`src/rtl/shift_rotate_pkg.sv`:
```
// -----------------------------------------------------------------------------
// shift_rotate_pkg
//  Shared types and the single-step transfer function for shift_rotate_engine.
//  Contents:
//   mode_e   : step operation (ROR, ROL, SHR with ser_in->MSB, SHL with ser_in->LSB)
//   state_e  : control states (IDLE, RUN, DONE)
//   step()   : returns the register value after one step of the given mode.
//              It works on a STEP_MAX_W-bit container; the caller zero-extends
//              its register and passes the index of its real MSB.
// -----------------------------------------------------------------------------
package shift_rotate_pkg;

    // Widest register the step function can handle.
    localparam int STEP_MAX_W = 64;
    localparam int STEP_IDX_W = $clog2(STEP_MAX_W);

    typedef enum logic [1:0] {
        MODE_ROR = 2'b00,
        MODE_ROL = 2'b01,
        MODE_SHR = 2'b10,
        MODE_SHL = 2'b11
    } mode_e;

    typedef enum logic [1:0] {
        ST_IDLE = 2'b00,
        ST_RUN  = 2'b01,
        ST_DONE = 2'b10
    } state_e;

    // One shift/rotate step. Bits of q above msb must be zero on entry and
    // are forced to zero on exit, so the container width never leaks into
    // the result.
    function automatic logic [STEP_MAX_W-1:0] step(
        input logic [STEP_MAX_W-1:0] q,
        input mode_e                 mode,
        input logic                  ser_in,
        input logic [STEP_IDX_W-1:0] msb
    );
        logic [STEP_MAX_W-1:0] res;
        logic [STEP_MAX_W-1:0] keep;
        keep = ~(({STEP_MAX_W{1'b1}} << msb) << 1);
        res  = '0;
        case (mode)
            MODE_ROR: begin
                res      = q >> 1;
                res[msb] = q[0];
            end
            MODE_ROL: begin
                res    = q << 1;
                res[0] = q[msb];
            end
            MODE_SHR: begin
                res      = q >> 1;
                res[msb] = ser_in;
            end
            MODE_SHL: begin
                res    = q << 1;
                res[0] = ser_in;
            end
            default: res = q;
        endcase
        return res & keep;
    endfunction

endpackage

```
`src/rtl/shift_rotate_engine.sv`:
```
// -----------------------------------------------------------------------------
// shift_rotate_engine
//  WIDTH-bit register with parallel load and a counted shift/rotate command.
//  A command is accepted in IDLE, performs one step per clock while busy,
//  then pulses done for one cycle before returning to IDLE.
//
//  Parameters
//   WIDTH      register width (2..64)
//   RESET_VAL  register value after reset
//   MAX_STEPS  largest step count honoured; larger requests are clamped
//   CNT_W      width of count (derived)
//
//  Ports
//   clk        clock, all state on rising edge
//   rst        synchronous active-high reset
//   load       parallel load request (honoured in IDLE only, beats start)
//   load_data  parallel load value
//   start      command request (honoured in IDLE only)
//   mode       00 ROR, 01 ROL, 10 SHR (ser_in->MSB), 11 SHL (ser_in->LSB)
//   count      number of steps for the command
//   ser_in     serial fill bit for SHR/SHL, sampled on every step
//   q          register contents
//   ser_out    bit that leaves on the next step, per latched mode
//   busy       high while steps remain (RUN)
//   done       one-cycle pulse after the last step (DONE)
// -----------------------------------------------------------------------------
module shift_rotate_engine
    import shift_rotate_pkg::*;
#(
    parameter int               WIDTH     = 8,
    parameter logic [WIDTH-1:0] RESET_VAL = 8'b10010110,
    parameter int               MAX_STEPS = WIDTH,
    parameter int               CNT_W     = $clog2(MAX_STEPS + 1)
) (
    input  logic             clk,
    input  logic             rst,
    input  logic             load,
    input  logic [WIDTH-1:0] load_data,
    input  logic             start,
    input  logic [1:0]       mode,
    input  logic [CNT_W-1:0] count,
    input  logic             ser_in,
    output logic [WIDTH-1:0] q,
    output logic             ser_out,
    output logic             busy,
    output logic             done
);

    generate
        if (WIDTH < 2 || WIDTH > STEP_MAX_W) begin : g_bad_width
            $error("shift_rotate_engine: WIDTH must be in 2..%0d", STEP_MAX_W);
        end
    endgenerate

    localparam logic [CNT_W-1:0]      MAX_CNT = CNT_W'(MAX_STEPS);
    localparam logic [STEP_IDX_W-1:0] MSB_IDX = STEP_IDX_W'(WIDTH - 1);

    // -------------------------------------------------------------------------
    // State
    // -------------------------------------------------------------------------
    state_e           state_reg, state_next;
    mode_e            mode_reg,  mode_next;
    logic [WIDTH-1:0] q_reg,     q_next;
    logic [CNT_W-1:0] rem_reg,   rem_next;

    // -------------------------------------------------------------------------
    // One-step datapath: widen the register into the package container,
    // step it with the latched mode, and take our WIDTH bits back.
    // -------------------------------------------------------------------------
    logic [STEP_MAX_W-1:0] q_ext;
    logic [STEP_MAX_W-1:0] step_full;
    logic [WIDTH-1:0]      q_stepped;
    logic                  unused_step_bits;

    always_comb begin
        q_ext             = '0;
        q_ext[WIDTH-1:0]  = q_reg;
    end

    assign step_full        = step(q_ext, mode_reg, ser_in, MSB_IDX);
    assign q_stepped        = step_full[WIDTH-1:0];
    assign unused_step_bits = ^step_full;

    // Requested step count clamped to MAX_STEPS.
    logic [CNT_W-1:0] count_clamped;
    assign count_clamped = (count > MAX_CNT) ? MAX_CNT : count;

    // -------------------------------------------------------------------------
    // State register
    // -------------------------------------------------------------------------
    always_ff @(posedge clk) begin
        if (rst) begin
            state_reg <= ST_IDLE;
            mode_reg  <= MODE_ROR;
            q_reg     <= RESET_VAL;
            rem_reg   <= '0;
        end else begin
            state_reg <= state_next;
            mode_reg  <= mode_next;
            q_reg     <= q_next;
            rem_reg   <= rem_next;
        end
    end

    // -------------------------------------------------------------------------
    // Next-state logic
    // -------------------------------------------------------------------------
    always_comb begin
        state_next = state_reg;
        mode_next  = mode_reg;
        q_next     = q_reg;
        rem_next   = rem_reg;

        case (state_reg)
            ST_IDLE: begin
                if (load) begin
                    // Load has priority; a simultaneous start is dropped.
                    q_next = load_data;
                end else if (start) begin
                    mode_next = mode_e'(mode);
                    if (count == '0) begin
                        state_next = ST_DONE;
                    end else begin
                        rem_next   = count_clamped;
                        state_next = ST_RUN;
                    end
                end
            end

            ST_RUN: begin
                q_next   = q_stepped;
                rem_next = rem_reg - 1'b1;
                if (rem_reg == CNT_W'(1)) begin
                    state_next = ST_DONE;
                end
            end

            ST_DONE: begin
                state_next = ST_IDLE;
            end

            default: begin
                state_next = ST_IDLE;
            end
        endcase
    end

    // -------------------------------------------------------------------------
    // Outputs
    // -------------------------------------------------------------------------
    assign q    = q_reg;
    assign busy = (state_reg == ST_RUN);
    assign done = (state_reg == ST_DONE);

    // Right-moving modes drop the LSB, left-moving modes drop the MSB.
    assign ser_out = (mode_reg == MODE_ROR || mode_reg == MODE_SHR) ? q_reg[0]
                                                                    : q_reg[WIDTH-1];

endmodule
```
`config.mk`:
```
export PLATFORM = ihp-sg13g2
export DESIGN_NAME = shift_rotate_engine
export DESIGN_NICKNAME = d
export VERILOG_FILES = /design/src/rtl/shift_rotate_pkg.sv /design/src/rtl/shift_rotate_engine.sv
export SDC_FILE = /design/constraint.sdc
export NUM_CORES = 1
export LEC_CHECK = 0
export BUFFER_PORTS_ARGS = -buffer_cell sg13g2_buf_2
export CELL_PAD_IN_SITES_DETAIL_PLACEMENT = 0
export CELL_PAD_IN_SITES_GLOBAL_PLACEMENT = 2
export CORE_MARGIN = 20
export CORE_UTILIZATION = 25
export DETAILED_ROUTE_END_ITERATION = 6
export PLACE_DENSITY_LB_ADDON = 0.1
export SKIP_CTS_REPAIR_TIMING = 1
export SYNTH_ARGS = -nofsm -noshare
export SYNTH_HDL_FRONTEND = slang
export SYNTH_SLANG_ARGS = --single-unit
export TNS_END_PERCENT = 1
```
`constraint.sdc`:
```
create_clock -name clk -period 3 [get_ports clk]
set_input_delay 0.75 -clock clk [delete_from_list [all_inputs] [get_ports clk]]
set_output_delay 0.75 -clock clk [all_outputs]
set_load 0.02 [all_outputs]
```
==> reports/metrics.csv <==
stage,metric,value,unit
setup_path,worst-path-max-fanout,8,
floorplan,start_util,26.2,%
setup_path,ff2ff_path_depth,6,
floorplan,core,7150,sq um
cells_and_area,area_growth_syn_to_layout,21.5,%
detailed_routing,dr_wl_metal4,131,um
floorplan,dieArea,16000,sq um
cts,cts.clk_slew.worst_paths,0.04,ns
detailed_routing,wl_metal3,1920,um
cells_and_area,regArea,784,sq um
detailed_routing,drtPass1Iterations,4,
run,cap_violations,0,
sta,fin_setup_tns,0,ns
synth,yosysWarnings,1,
synth,synth_top_area_cell,dfrbpq_1,
detailed_routing,avgViaCountPerCell,5.59,
synth,synth_area,1870,sq um
synth,ys_seq_area_share,41.9,%
synth,ys_ff_latch,16,
cells_and_area,utilization,31.8,%
global_route,grt_pass1_vias,952,
synth,ys_types,28,
synth,synth_area_leaders,"dfrbpq_1 42%, mux2_1 15%, a21oi_1 4.9%",
sta,fin_ws,1.41,ns
global_route,grt_usage,4.06,%
cts,cts_tree,done,
setup_path,r2r_start,state_reg[0],
cts,insertion_delay,0.19,ns
sta,fin_worst_skew,0.00431,ns
setup_path,cp-end-kind,output port,
detailed_routing,routedWlPerCell,26.9,um
detailed_routing,drt_iter0_drc,45,
floorplan,ios,30,
setup_path,worstPathArrival,0.84,ns
power,cellLeakagePower,309,nW
setup_path,worstSetupPathType,reg -> out,
status,status,"finished, final reports clean",
global_route,grt_start_max_net_pins,9,
cts,ctsHtreeMaxLevel,2,
cts,cts_root_buffer,buf_4,
global_route,antenna_found_initial,0,
placement,portBuffers,29,
sta,drv_fanout,0,
global_route,grt_pass1_wl,6720,um
synth,synthDominantCellAreaShare,41.9,%
sta,rsz0062_at_grt,no,
placement,gp_congestion,0.510,
cells_and_area,final_nets,183,
cts,clock_path_buffers,2,
cells_and_area,largest_reg_flops,8,
detailed_routing,vias,906,
synth,avgSynthCellArea,16.6,sq um
floorplan,rows,22,
power,powerDensity,235,nW/um^2
detailed_routing,wirelength,4360,um
setup_path,crit_start,state_reg[0],
power,ir_worst_vdd,1400,uV
detailed_routing,postRouteAntennaNets,0,
detailed_routing,metal2Wirelength,2310,um
setup_path,start_kind,flip-flop,
setup_path,worst-r2r-setup-slack,1.72,ns
placement,pre_cts_ws,1.38,ns
cells_and_area,fill_cells,506,
sta,finalCritPeriodShare,53.1,%
global_route,gr-total-overflow,0,
hold_path,hold_path.class,reg -> reg,
sta,maxSlewViolCount,0,
cells_and_area,num_antenna_cells,0,
floorplan,num_tap_cells,0,
synth,synth_common_cells,"16 x dfrbpq_1, 15 x mux2_1, 10 x a21oi_1",
hold_path,hold_depth,2,
synth,synth_cells,113,
cts,cts_made_buffers,5,
sta,max_slew_margin,87.3,%
floorplan,die_x,127,um
setup_path,worstPathRequired,2.25,ns
floorplan,die_h,127,um
synth,synth.most_common_cell,dfrbpq_1,
sta,hold_violations,0,
sta,hold-worst-slack,0.343,ns
setup_path,cp-endpoint,busy,
synth,synth_ff_type,dfrbpq_1,
detailed_routing,drcViolationCount,0,
cts,clock-sinks,16,
sta,fin_crit,1.59,ns
cells_and_area,multi_input_area,963,sq um
placement,dp_hpwl,3550,um
sta,tightest_slew,0.319,ns
cells_and_area,drive_gt1_share,23.5,%
sta,fmax,627,MHz
sta,setup-violations-final,0,
setup_path,r2r_end,q[1],
## how the worst min path moves through the flow
stage / startpoint / end / slack, ns
2_1_floorplan: rem_reg[1] / rem_reg[1] / 0.32
3_3_place_gp: q[5] / q[5] / 0.33
3_5_place_dp: q[5] / q[5] / 0.35
4_1_cts: q[5] / q[5] / 0.36
5_1_grt: q[3] / q[3] / 0.38
6_report: q[5] / q[5] / 0.34
## layout make-up
type	count	share of cell area, %
inverter	6	1.68
clock buffer	5	3.19
sequential	16	34.5
timing repair buffer	34	13.2
multi-input combinational	85	42.4
tie	16	5.11
## per-stage QoR
step / area [sq um] / instances / total power, mW
3_3_place_gp: 2200 / 157 / 0.430
6_report: 2270 / 162 / 0.535
5_1_grt: 2270 / 162 / 0.564
2_1_floorplan: 1980 / 128 / 0.396
3_5_place_dp: 2200 / 157 / 0.429
4_1_cts: 2270 / 162 / 0.544
## placed cells by master (no fill, tap or decap), drive strengths merged
cell type and instances:
tiehi 16, nand3 5, a22oi 7, a21o 2, nor2 6, mux2 17
nor4 2, a21oi 10, nand2b 3, or2 6, and3 1, nor3 4
o21ai 4, nor2b 6, and2 4, inv 6, nand2 4, or4 1
nand3b 1, buf 39, a221oi 2, dfrbpq 16
## cells by family (layout without fill, tap and decap cells)
| group | Yosys count | in the layout | share of synthesized area (%) |
|---|---|---|---|
| flip-flops | 16 | 16 | 41.9 |
| other | 1 | 16 | 0.388 |
| AND/OR/NAND/NOR | 43 | 43 | 21.1 |
| buffers and inverters | 11 | 45 | 6.21 |
| AO/OA/AOI/OAI | 25 | 25 | 13.8 |
| multiplexers | 17 | 17 | 16.7 |
## worst max-delay path: stages, from the launching register on
cell and delay (ns):
dfrbpq_1 0.28, nand2b_2 0.19, inv_4 0.07, buf_2 0.11
## metal layers
metal / track usage (%) / vias up / part of all wire, %
Metal1: - / 501 / -
Metal2: 10.2 / 389 / 53
Metal3: 6.49 / 16 / 44
Metal4: 0 / 0 / 3.0
Metal5: 0 / - / 0
## report_power, final
group	total [mW]	internal [mW]	switching, mW
combinational	0.101	0.0517	0.0490
clock	0.111	0.0610	0.0502
sequential	0.323	0.308	0.0151
No activity file was read; power rests on OpenSTA's default activity.
